### src/rtl/nnet_stream_framer.sv
// Width adapter and RFNoC packet framer around an HLS neural-net core.
// Optional input framing check: define NNET_FRAME_CHECK_EN.
module nnet_stream_framer #(
  parameter int SR_SPP      = 131,
  parameter int NNET_W      = 18,
  parameter int SIGN_EXT    = 1,
  parameter int SIZE_W      = 16,
  parameter int SPP_DEFAULT = 64
) (
  input  logic              clk,
  input  logic              reset,
  input  logic              clear,
  input  logic              set_stb,
  input  logic [7:0]        set_addr,
  input  logic [31:0]       set_data,
  input  logic [15:0]       src_sid,
  input  logic [15:0]       next_dst_sid,
  input  logic [SIZE_W-1:0] nnet_size_in,
  input  logic [SIZE_W-1:0] nnet_size_out,
  input  logic [31:0]       i_tdata,
  input  logic              i_tlast,
  input  logic              i_tvalid,
  output logic              i_tready,
  input  logic [127:0]      i_tuser,
  output logic [31:0]       o_tdata,
  output logic              o_tlast,
  output logic              o_tvalid,
  input  logic              o_tready,
  output logic [127:0]      o_tuser,
  output logic [NNET_W-1:0] m_axis_nnet_tdata,
  output logic              m_axis_nnet_tlast,
  output logic              m_axis_nnet_tvalid,
  input  logic              m_axis_nnet_tready,
  input  logic [NNET_W-1:0] s_axis_nnet_tdata,
  input  logic              s_axis_nnet_tvalid,
  output logic              s_axis_nnet_tready,
  output logic [15:0]       spp_out,
  output logic [31:0]       vec_in_cnt,
  output logic [31:0]       vec_out_cnt,
  output logic              frame_err
);

  localparam logic [7:0]  SPP_ADDR  = 8'(SR_SPP);
  localparam logic [15:0] SPP_RESET = 16'(SPP_DEFAULT);

  function automatic logic [31:0] extend_result(input logic [NNET_W-1:0] d);
    logic [31:0] r;
    r = ((SIGN_EXT != 0) && d[NNET_W-1]) ? '1 : '0;
    r[NNET_W-1:0] = d;
    return r;
  endfunction

  logic [SIZE_W-1:0] in_idx;
  logic [SIZE_W-1:0] size_in_m1;
  logic [SIZE_W-1:0] out_vec_idx;
  logic [SIZE_W-1:0] size_out_m1;
  logic [15:0]       spp;
  logic [15:0]       active_spp;
  logic [15:0]       pkt_spp;
  logic [15:0]       out_pkt_idx;
  logic [63:0]       hdr;
  logic              sop;
  logic              in_acc;
  logic              tlast_nom;
  logic              forced_tlast;
  logic              out_acc;
  logic              pkt_end;
  logic              vec_end;
  logic              unused_bits;

  assign unused_bits = ^{i_tuser[63:0], set_data[31:16], hdr[60]};

  // Input path: pure pass-through with a generated per-vector tlast
  assign size_in_m1         = nnet_size_in - SIZE_W'(1);
  assign tlast_nom          = (nnet_size_in == '0) || (in_idx == size_in_m1);
  assign m_axis_nnet_tdata  = i_tdata[NNET_W-1:0];
  assign m_axis_nnet_tvalid = i_tvalid;
  assign i_tready           = m_axis_nnet_tready;
  assign in_acc             = i_tvalid && m_axis_nnet_tready;

`ifdef NNET_FRAME_CHECK_EN
  logic frame_err_r;

  assign forced_tlast      = i_tlast && !tlast_nom;
  assign m_axis_nnet_tlast = tlast_nom || forced_tlast;
  assign frame_err         = frame_err_r;

  always_ff @(posedge clk) begin
    if (reset || clear)
      frame_err_r <= 1'b0;
    else if (in_acc && forced_tlast)
      frame_err_r <= 1'b1;
  end
`else
  assign forced_tlast      = 1'b0;
  assign m_axis_nnet_tlast = tlast_nom;
  assign frame_err         = 1'b0;
`endif

  always_ff @(posedge clk) begin
    if (reset || clear) begin
      in_idx <= '0;
      sop    <= 1'b1;
    end else if (in_acc) begin
      in_idx <= m_axis_nnet_tlast ? '0 : in_idx + SIZE_W'(1);
      if (i_tlast)
        sop <= 1'b1;
      else if (sop)
        sop <= 1'b0;
    end
  end

  // A forced tlast is never a nominal vector end, so it is not counted
  always_ff @(posedge clk) begin
    if (reset)
      vec_in_cnt <= '0;
    else if (!clear && in_acc && tlast_nom)
      vec_in_cnt <= vec_in_cnt + 32'd1;
  end

  always_ff @(posedge clk) begin
    if (in_acc && sop)
      hdr <= i_tuser[127:64];
  end

  always_ff @(posedge clk) begin
    if (reset)
      spp <= SPP_RESET;
    else if (set_stb && (set_addr == SPP_ADDR) && (set_data[15:0] != 16'd0))
      spp <= set_data[15:0];
  end

  assign spp_out = spp;

  // Output stage: one register slice, packet bounded by SPP and vector end
  assign s_axis_nnet_tready = !o_tvalid || o_tready;
  assign out_acc            = s_axis_nnet_tvalid && s_axis_nnet_tready;
  assign size_out_m1        = nnet_size_out - SIZE_W'(1);
  assign pkt_spp            = (out_pkt_idx == 16'd0) ? spp : active_spp;
  assign pkt_end            = (out_pkt_idx == pkt_spp - 16'd1);
  assign vec_end            = (nnet_size_out == '0) || (out_vec_idx == size_out_m1);

  always_ff @(posedge clk) begin
    if (reset) begin
      o_tvalid    <= 1'b0;
      o_tdata     <= '0;
      o_tlast     <= 1'b0;
      o_tuser     <= '0;
      out_pkt_idx <= '0;
      out_vec_idx <= '0;
      active_spp  <= SPP_RESET;
    end else if (clear) begin
      o_tvalid    <= 1'b0;
      out_pkt_idx <= '0;
      out_vec_idx <= '0;
    end else if (out_acc) begin
      o_tdata     <= extend_result(s_axis_nnet_tdata);
      o_tvalid    <= 1'b1;
      o_tlast     <= pkt_end || vec_end;
      out_pkt_idx <= (pkt_end || vec_end) ? 16'd0 : out_pkt_idx + 16'd1;
      out_vec_idx <= vec_end ? '0 : out_vec_idx + SIZE_W'(1);
      if (out_pkt_idx == 16'd0) begin
        active_spp <= spp;
        o_tuser    <= {hdr[63:61], 1'b0, hdr[59:48], 16'd0, src_sid, next_dst_sid, 64'd0};
      end
    end else if (o_tready) begin
      o_tvalid <= 1'b0;
    end
  end

  always_ff @(posedge clk) begin
    if (reset)
      vec_out_cnt <= '0;
    else if (!clear && out_acc && vec_end)
      vec_out_cnt <= vec_out_cnt + 32'd1;
  end

endmodule

### config.mk
export PLATFORM = asap7
export DESIGN_NAME = nnet_stream_framer
export DESIGN_NICKNAME = d
export VERILOG_FILES = /design/src/rtl/nnet_stream_framer.sv
export SDC_FILE = /design/constraint.sdc
export NUM_CORES = 1
export LEC_CHECK = 0
export BUFFER_PORTS_ARGS = -buffer_cell BUFx3_ASAP7_75t_R
export CAP_MARGIN = 20
export CORE_MARGIN = 2.5
export CORE_UTILIZATION = 47
export CORNER = WC
export DETAILED_ROUTE_END_ITERATION = 10
export PLACE_DENSITY = 0.84
export SETUP_SLACK_MARGIN = 2.0
export SYNTH_ARGS = -nofsm -noshare
export SYNTH_HDL_FRONTEND = slang
export SYNTH_SLANG_ARGS = --single-unit
### constraint.sdc
# times in ps, capacitances in fF
create_clock -name clk -period 955 [get_ports clk]
set_input_delay 286.5 -clock clk [delete_from_list [all_inputs] [get_ports clk]]
set_output_delay 286.5 -clock clk [all_outputs]
set_load 1 [all_outputs]
[Word level (Yosys, flattened, before mapping)]
Index checks and enable logic that the tools add are counted.
Word-level totals
  bits of input ports: 291
  output and inout port bits: 265
  register bits: 290
  logic and storage cells: 58
Operators by class
  mux-type cells: 8
  reduce and logical (&&, ||, !) cells: 24
  bitwise logic cells: 1
  $add $sub $neg: 8
  eq/ne operators: 4
Operators by type and width (number)
  adder 32 x 1 -> 32 bit, second input constant: 2
  2-to-1 mux 16 bit: 4
  adder 16 x 1 -> 16 bit, second input constant: 3
  equality test 16 bit: 3
  logical NOT 16 bit: 3
  subtractor 16 x 1 -> 16 bit, second input constant: 3
  2-to-1 mux 32 bit: 1
  nonzero test 16 bit: 1
  logical AND 1 bit: 9
  equality test 8 bit, second input constant: 1
  logical OR 1 bit: 5
  2-to-1 mux 1 bit: 3
  AND reduction 3 bit: 1
  logical NOT 1 bit: 2
  AND reduction 2 bit: 1
  nonzero test 2 bit: 1
  OR reduction 2 bit: 1
  inverter 1 bit: 1

[Longest topological paths before layout]
Gate-level depths: netlist of run 1.
  word-level depth: 6
  depth in mapped cells: 13

[Worst setup path after synthesis of run 1]
No wires, ideal clock.
  path type: input-to-output
  from: input nnet_size_in[4]
  to: output m_axis_nnet_tlast
  arrival time: 687.4 ps
  cell stages on the path: 7
  slack: -18.9 ps
  required time: 668.5 ps
  cell sequence: OR5x1 -> OR5x1 -> XNOR2x1 -> OR2x2 -> OR4x1 -> OR5x1 -> NAND2x1
Between the ends
  cells in the longest elaborated chain, start to end: 3
Ends and longest elaborated chain
  start: declaration: line 18  | input logic [SIZE_W-1:0] nnet_size_in,
  subtractor 16 x 1 -> 16 bit: line 74  | assign size_in_m1 = nnet_size_in - SIZE_W'(1);
  equality test 16 bit: line 75  | assign tlast_nom = (nnet_size_in == '0) || (in_idx == size_in_m1);
  logical OR 1 bit *: line 75
  end: declaration: line 31  | output logic m_axis_nnet_tlast,
Mark *: on every way between the ends. The rest lies on a longest branch, timed or not.

[Worst setup path after layout of run 1]
  from: input nnet_size_in[1]
  to: output m_axis_nnet_tlast
Same word-level chain as after synthesis.

==> results_dict.tcl, run 1 <==
set metrics [dict create \
    start_util 0.476 \
    fmax_mhz 974 \
    finalNonFillerCells 2007 \
    pre_cts_ws_ps -75.1 \
    violations "negative setup slack" \
    hold_depth 1 \
    setup_violations 1 \
    syn-mean-instance-area_um2 0.117 \
    die_h_um 25.5 \
    io_pins 556 \
    drive_gt1_frac 0.375 \
    drt_iter0_drc 295 \
    maxCapViolCount 0 \
    wire_per_inst_um 2.53 \
    synth_cells 1676 \
    n_fill_cell 1925 \
    rsz0062_at_grt "true" \
    wl_m2_um 1770 \
    gp_congestion 0.552 \
    worst_ep_required_time_ps 669 \
    antenna_cells 0 \
    syn_area_um2 197 \
    ys_warn_count 1 \
    cp.arrival_ps 740 \
    r2r-end "out_pkt_idx[8]$_SDFFE_PP0P_" \
    yosys.area.top_type "DFFHQNx1" \
    rows 75 \
    dp.cells 1955 \
    grt_overflow_total 0 \
    wl_um 5080 \
    worst_slew_pin_slew_ps 218 \
    ir_worst_vdd_uv 1240 \
    synth_comb_area_leader "simple AND/OR/NAND/NOR gates" \
    vias 14600 \
    critPathLaunchType "input pin" \
    p_leak_nw 3030 \
    fin_crit_sh 1.08 \
    status "complete, but fails checks" \
    cp-startpoint "nnet_size_in[1]" \
    holdPathEnd "vec_in_cnt[24]$_SDFFE_PP0P_" \
    r2r_cells 9 \
    synth_area_leaders "DFFHQNx1, BUFx2, OA211x2" \
    synth-compound-area-share 0.180 \
    cts_root_buf "BUFx4" \
    r2r-start "out_pkt_idx[4]$_SDFFE_PP0P_" \
    synth.top_cell.area_share 0.336 \
    final_nets 2126 \
    syn_to_final_growth_pct 12.3 \
    drtPass1Iterations 4 \
    core_um2 413 \
    grt_pass1_vias 13700 \
    cts-buffers-inserted 28 \
    synth_commonest_cells "BUFx2, DFFHQNx1, INVx1, NAND2x1, OA211x2" \
    grt_pass1_wl_um 7550 \
    final_antenna_net_count 0 \
    portBuffers 294 \
    wl_m4_um 895 \
    async_flop_share 0 \
    clock_latency_ps 152 \
    clkSinkCount 227 \
    synth_xor_area_frac 0.0557 \
    yosysMostFrequentCell "BUFx2" \
    grt_max_degree 67 \
    cp_max_fo 6 \
    yosysSeqAreaShare 0.336 \
    ys_ff_latch 227 \
    track_usage 0.0895 \
    min_period_ps 1027 \
    via_per_inst 7.27 \
    synth.distinct_cells 37 \
    remaining_drc_errors 0 \
    htreeDepth 1 \
    hold_viol_final 0 \
    slew_headroom 0.320 \
    clock-skew-final_ps 16.4 \
    clk_pin_slew_worst_paths_ps 24 \
    setup_slack_ps -71.6 \
    worstSetupPathType "in2out" \
    synth_fa_ha_area_frac 0.000666 \
    dpl.hpwl_um 4020 \
    min_from "vec_in_cnt[24]$_SDFFE_PP0P_" \
    cp-end-kind "output pin" \
    wl_m3_um 2150 \
    synthSimpleGateAreaFrac 0.268 \
    cts_tree "built" \
    r2r_slack_ps 145 \
    hp-class "reg2reg" \
    die_area_um2 649 \
    synth_ff_type "DFFHQNx1" \
    drv_slew 0 \
    fp.dieW_um 25.5 \
    setup_tns_ps -71.6 \
    power_density_mw_per_mm2 2340 \
    cts_buffer_depth 3 \
]
[per-stage QoR]
step                total power, mW  hold WS (ps)   util  instance area, um^2
global placement              0.323          97.6  0.515                  213
finish                        0.517           102  0.535                  221
floorplan                     0.310          92.8      -                  200
global route                  0.532           107  0.535                  221
detailed placement            0.324           100  0.515                  213
CTS                           0.519           103  0.535                  221
[flip-flops by register name (all words and copies together) (netlist names)]
name         count
o_tlast          1
hdr             15
o_tvalid         1
in_idx          16
spp_out         16
o_tdata         18
out_pkt_idx     16
active_spp      16
o_tuser         47
vec_out_cnt     32
out_vec_idx     16
sop              1
vec_in_cnt      32
[cells by family after synthesis]
kind of cell / Yosys count
buffers and inverters: 503
DFF: 227
and+or+nand+nor: 564
xor gates and xnor gates: 68
AOI/OAI and AO/OA: 312
other: 1
adders and majority gates: 1
[worst max-delay path: stages]
cell and delay (ps):
BUFx12f 19, OR5x1 95, OR5x1 82, XNOR2x1 40, OR2x2 36, OR4x1 56
OR5x1 70, NAND2x1 23, BUFx3 29
[routing by layer]
metal / vias up / track usage / share of wire
M2: 7648 / 0.193 / 0.35
M3: 1002 / 0.163 / 0.42
M1: 5698 / - / -
M7: - / 0 / 0
M4: 230 / 0.0596 / 0.18
M6: 0 / 0.000467 / 0.00020
M5: 8 / 0.0259 / 0.052
[power by group]
group / internal [mW] / switching [mW]
clock: 0.118 / 0.0811
sequential: 0.233 / 0.00591
combinational: 0.0408 / 0.0353
[timing repair]
| item | CTS | global route |
|---|---|---|
| gates cloned | 0 | 0 |
| setup buffers | 0 | 0 |
| hold buffers | 0 | 0 |
| gates resized for setup | 6 | 1 |
| endpoints found under the setup margin | 1 | 1 |
[worst max path at each step]
| stage | to | slack [ps] |
|---|---|---|
| global route | m_axis_nnet_tlast | -85 |
| CTS | m_axis_nnet_tlast | -72 |
| global placement | m_axis_nnet_tlast | -74 |
| finish | m_axis_nnet_tlast | -72 |
| floorplan | m_axis_nnet_tlast | -10 |
| detailed placement | m_axis_nnet_tlast | -75 |
[cells in the final DEF, fill, tap and decap left out, types with 6 or more instances in the layout]
cell type,instances
DFFHQNx1,227
NAND2x1,143
XOR2x2,27
BUFx3,292
AOI21x1,16
BUFx4f,9
XNOR2x2,37
OA211x2,116
AND2x2,20
TIELOx1,82
OAI21x1,45
AOI22x1,6
AO21x1,75
AND5x1,9
BUFx2,54
OR4x1,54
OR2x2,51
BUFx8,25
OR3x1,71
OA21x2,28
AND3x1,85
AND4x1,31
NOR2x1,56
BUFx6f,9
NOR3x1,10
OR5x1,29
INVx1,196
[final cells by class]
cell class | instances | area (um^2) | share of cell area
flip-flops and latches | 227 | 66.2 | 0.299
inverters | 197 | 8.66 | 0.0392
repair buffers | 354 | 31.1 | 0.141
multi-input cells | 945 | 99.3 | 0.449
tie cells | 82 | 3.59 | 0.0162
well taps | 150 | 4.37 | 0.0198
clock buffers | 50 | 7.70 | 0.0348
clock inverters | 2 | 0.146 | 0.000660
Power figures use the tool's default switching activity.
==> run 2, diff against run 1 <==
--- a/config.mk
+++ b/config.mk
@@ -11,7 +11,7 @@
 export CORE_UTILIZATION = 47
 export CORNER = WC
 export DETAILED_ROUTE_END_ITERATION = 10
-export PLACE_DENSITY = 0.84
+export PLACE_DENSITY = 0.85
 export SETUP_SLACK_MARGIN = 2.0
 export SYNTH_ARGS = -nofsm -noshare
 export SYNTH_HDL_FRONTEND = slang
==> results_dict.tcl, run 2 (same netlist as run 1, synthesis figures left out) <==
set metrics [dict create \
    status "complete, but fails checks" \
    violations "negative setup slack" \
    portBuffers 294 \
    cts_setup_buffers 0 \
    remaining_drc_errors 0 \
    fin_hold_ws_ps 98.9 \
    r2r_slack_ps 153 \
    core_um2 413 \
    grt_overflow_total 0 \
    ir_worst_vdd_uv 1150 \
    cts_root_buf "BUFx4" \
    dpl.hpwl_um 3950 \
    dpl_cell_area_um2 213 \
    fin_crit_sh 1.08 \
    via_per_inst 7.30 \
    syn_to_final_growth_pct 12.0 \
    setup_violations 1 \
    final_common_cell "BUFx3" \
    cts-buffers-inserted 29 \
    htreeDepth 1 \
    die_area_um2 649 \
    cp-end-kind "output pin" \
    clk_pin_slew_worst_paths_ps 23 \
    final_nets 2124 \
    regMostFlops "o_tuser" \
    power.total_mw 0.510 \
    grt_pass1_wl_um 7400 \
    final_antenna_net_count 0 \
    worst_ep_required_time_ps 669 \
    power_density_mw_per_mm2 2310 \
    rsz0062_at_grt "true" \
    p_leak_nw 3010 \
    clock-skew-final_ps 14.9 \
    maxCapViolCount 0 \
    antenna_cells 0 \
    grt_pass1_vias 13500 \
    postLayoutCoreUtil 0.534 \
    drive_gt1_frac 0.373 \
    hold_viol_final 0 \
    wire_per_inst_um 2.50 \
    rows 75 \
    cp_max_fo 6 \
    worstSetupPathType "in2out" \
    n_fill_cell 2024 \
    wl_um 5000 \
    fmax_mhz 973 \
    fp.dieW_um 25.5 \
    vias 14600 \
    cp.arrival_ps 741 \
    clkSinkCount 227 \
    drtPass1Iterations 4 \
    drv_slew 0 \
    pre_cts_ws_ps -74.3 \
    start_util 0.476 \
    largest_register_ffs 47 \
    critPathLaunchType "input pin" \
    cts_buffer_depth 3 \
    die_h_um 25.5 \
    drt_iter0_drc 436 \
    final_area_um2 221 \
    cts_tree "built" \
    hp-class "reg2reg" \
    reg.largest.list "o_tuser x47, vec_in_cnt x32, vec_out_cnt x32" \
    clock_latency_ps 150 \
    gp_congestion 0.570 \
    setup_slack_ps -72.6 \
    io_pins 556 \
    worst_slew_pin_slew_ps 212 \
    min_period_ps 1028 \
    slew_headroom 0.337 \
    final_cell_mix "BUFx3, DFFHQNx1, INVx1, NAND2x1, OA211x2" \
    hold_buffers 0 \
    grt_max_degree 44 \
    track_usage 0.0876 \
]
==> run 2: cell count changes in the layout (fill, tap and decap cells not counted), moves of 2 or more <==
cell | before | now
BUFx5 | 5 | 3
BUFx2 | 54 | 47
BUFx3 | 292 | 300
BUFx6f | 9 | 6
BUFx10 | 5 | 3
==> run 2: final timing paths <==
path	cells after the start	startpoint	endpoint
worst max register to register	10	out_pkt_idx[7]$_SDFFE_PP0P_	out_pkt_idx[8]$_SDFFE_PP0P_
worst min register to register	1	vec_in_cnt[24]$_SDFFE_PP0P_	vec_in_cnt[24]$_SDFFE_PP0P_
worst min-delay path	1	vec_in_cnt[24]$_SDFFE_PP0P_	vec_in_cnt[24]$_SDFFE_PP0P_
worst max-delay path	9	nnet_size_in[1]	m_axis_nnet_tlast
==> run 2: timing repair <==
item / 4_1_cts / 5_1_grt
setup endpoints to repair: 1 / 1
pin swaps: 0 / 1
gates resized for setup: 5 / 1
==> run 2: final cells by class <==
class,instances,area [um^2],area share
clock inverters,3,0.467,0.00212
flip-flops and latches,227,66.2,0.300
tie cells,82,3.59,0.0163
well taps,150,4.37,0.0198
multi-input cells,945,99.3,0.450
repair buffers,351,30.8,0.139
clock buffers,47,7.23,0.0328
inverters,197,8.66,0.0393
==> run 2: report_power, final <==
| part | internal [mW] | switching [mW] |
|---|---|---|
| clock | 0.112 | 0.0804 |
| sequential | 0.233 | 0.00587 |
| combinational | 0.0404 | 0.0351 |
==> run 2: critical path, stage by stage <==
cell,delay (ps)
BUFx12f,19
OR5x1,97
OR5x1,83
XNOR2x1,40
OR2x2,37
OR4x1,56
OR5x1,70
NAND2x1,22
BUFx3,30
==> run 2: stage by stage <==
stage | setup TNS (ps) | instances
global placement | -73.2 | 1952
floorplan | -9.82 | 1757
CTS | -72.5 | 2002
finish | -72.6 | 2002
global route | -81.9 | 2002
detailed placement | -74.3 | 1952
==> run 2: routing by layer <==
metal / wire [um] / part of all wire / vias up / GRT usage
M7: 0 / 0 / - / 0
M6: 1 / 0.00020 / 0 / 0.000467
M5: 234 / 0.047 / 8 / 0.0226
M4: 936 / 0.19 / 213 / 0.0613
M3: 2080 / 0.41 / 1078 / 0.156
M2: 1750 / 0.35 / 7625 / 0.193
M1: - / - / 5691 / -
==> run 3, diff against run 2 <==
--- a/config.mk
+++ b/config.mk
@@ -13,6 +13,7 @@
 export DETAILED_ROUTE_END_ITERATION = 10
 export PLACE_DENSITY = 0.85
 export SETUP_SLACK_MARGIN = 2.0
+export SKIP_LAST_GASP = 1
 export SYNTH_ARGS = -nofsm -noshare
 export SYNTH_HDL_FRONTEND = slang
 export SYNTH_SLANG_ARGS = --single-unit
==> results_dict.tcl, run 3 (same netlist as run 1, synthesis figures left out) <==
set metrics [dict create \
    status "complete, but fails checks" \
    violations "negative setup slack" \
    io_pins 556 \
    finalNonFillerCells 2002 \
    worst_path_dominant_cell_family "simple AND/OR/NAND/NOR gates" \
    hold_buffers 0 \
    drtPass1Iterations 4 \
    top_layer "M6" \
    maxCapViolCount 0 \
    grt_pass1_vias 13500 \
    wire_per_inst_um 2.50 \
    final_antenna_net_count 0 \
    final_nets 2124 \
    critPathLaunchType "input pin" \
    portBuffers 294 \
    slowest_delay_ps 98 \
    drv_slew 0 \
    syn_to_final_growth_pct 11.9 \
    wl_m2_um 1770 \
    fmax_mhz 969 \
    gp_congestion 0.570 \
    wl_m3_um 2070 \
    dp.cells 1952 \
    via_per_inst 7.34 \
    cts-buffers-inserted 29 \
    final_common_cell "BUFx3" \
    fin_crit_sh 1.08 \
    start_util 0.476 \
    setup_violations 1 \
    postLayoutCoreUtil 0.533 \
    p_leak_nw 3010 \
    grt_overflow_total 0 \
    regMostFlops "o_tuser" \
    hp-class "reg2reg" \
    dpl.hpwl_um 3950 \
    worst_slew_pin_slew_ps 211 \
    vias 14700 \
    setup_tns_ps -76.7 \
    rows 75 \
    clock-skew-final_ps 14.7 \
    core_um2 413 \
    hold_viol_final 0 \
    worstSetupPathType "in2out" \
    clkSinkCount 227 \
    cts_root_buf "BUFx4" \
    grt_pass1_wl_um 7390 \
    cp.buffers_inverters 2 \
    worst_ep_required_time_ps 669 \
    grt_max_degree 44 \
    track_usage 0.0876 \
    dpl_cell_area_um2 213 \
    final_area_um2 220 \
    clk_pin_slew_worst_paths_ps 23 \
    wl_um 5000 \
    drt_iter0_drc 414 \
    path_cells "BUFx3 > OR5x1 > OR5x1 > XNOR2x1 > OR2x2 > OR4x1 > OR5x1 > NAND2x1 > BUFx3" \
    r2r_cells 9 \
    power.total_mw 0.509 \
    final_cell_mix "BUFx3, DFFHQNx1, INVx1, NAND2x1, OA211x2" \
    largest_register_ffs 47 \
    cts_buffer_depth 3 \
    clock_latency_ps 150 \
    cts_tree "built" \
    cp.arrival_ps 745 \
    reg.largest.list "o_tuser x47, vec_in_cnt x32, vec_out_cnt x32" \
    drive_gt1_frac 0.373 \
    power_density_mw_per_mm2 2310 \
    ir_worst_vdd_uv 1150 \
    cp_common_cell "OR5x1" \
    cts_setup_buffers 0 \
    cp_max_fo 6 \
    cts_resized 0 \
    cp_slowest_cell "OR5x1" \
    cp-end-kind "output pin" \
    cp.depth 9 \
    fp.dieW_um 25.5 \
    slew_headroom 0.340 \
    hold_depth 1 \
    setup_slack_ps -76.7 \
    remaining_drc_errors 0 \
    die_h_um 25.5 \
    wl_m4_um 921 \
    die_area_um2 649 \
    antenna_cells 0 \
    min_period_ps 1032 \
    rsz0062_at_grt "true" \
    htreeDepth 1 \
]
## run 3: final timing paths
path	start	to	slack [ps]
setup / recovery	nnet_size_in[1]	m_axis_nnet_tlast	-77
hold / removal	vec_in_cnt[24]$_SDFFE_PP0P_	vec_in_cnt[24]$_SDFFE_PP0P_	99
hold reg to reg	vec_in_cnt[24]$_SDFFE_PP0P_	vec_in_cnt[24]$_SDFFE_PP0P_	99
setup reg to reg	out_pkt_idx[6]$_SDFFE_PP0P_	out_pkt_idx[8]$_SDFFE_PP0P_	154
## run 3: power by group
group	switching [mW]	total, mW	leakage (nW)	internal, mW
Combinational	0.0351	0.0776	2270	0.0402
Sequential	0.00586	0.239	597	0.233
Clock	0.0802	0.192	137	0.112
Total	0.121	0.509	3010	0.385
## run 3: layout make-up
class	instances	area, um^2
Sequential cell	227	66.2
Inverter	197	8.66
Clock inverter	3	0.467
Timing Repair Buffer	351	30.5
Fill cell	2026	193
Tie cell	82	3.59
Clock buffer	47	7.23
Multi-Input combinational cell	945	99.3
Tap cell	150	4.37
## run 3: per-stage QoR
| stage | hold WS (ps) | setup WS (ps) |
|---|---|---|
| final | 99.2 | -76.7 |
| after global routing | 103 | -85.5 |
| after CTS | 99.0 | -76.0 |
| after detailed placement | 98.5 | -74.3 |
| after global placement | 99.4 | -73.2 |
| after floorplan | 92.8 | -9.82 |
## run 3: per-layer routing
layer,vias up,global-route usage
M1,5691,-
M2,7700,0.193
M3,1085,0.155
M4,218,0.0614
M5,8,0.0226
M6,0,0.000467
M7,-,0
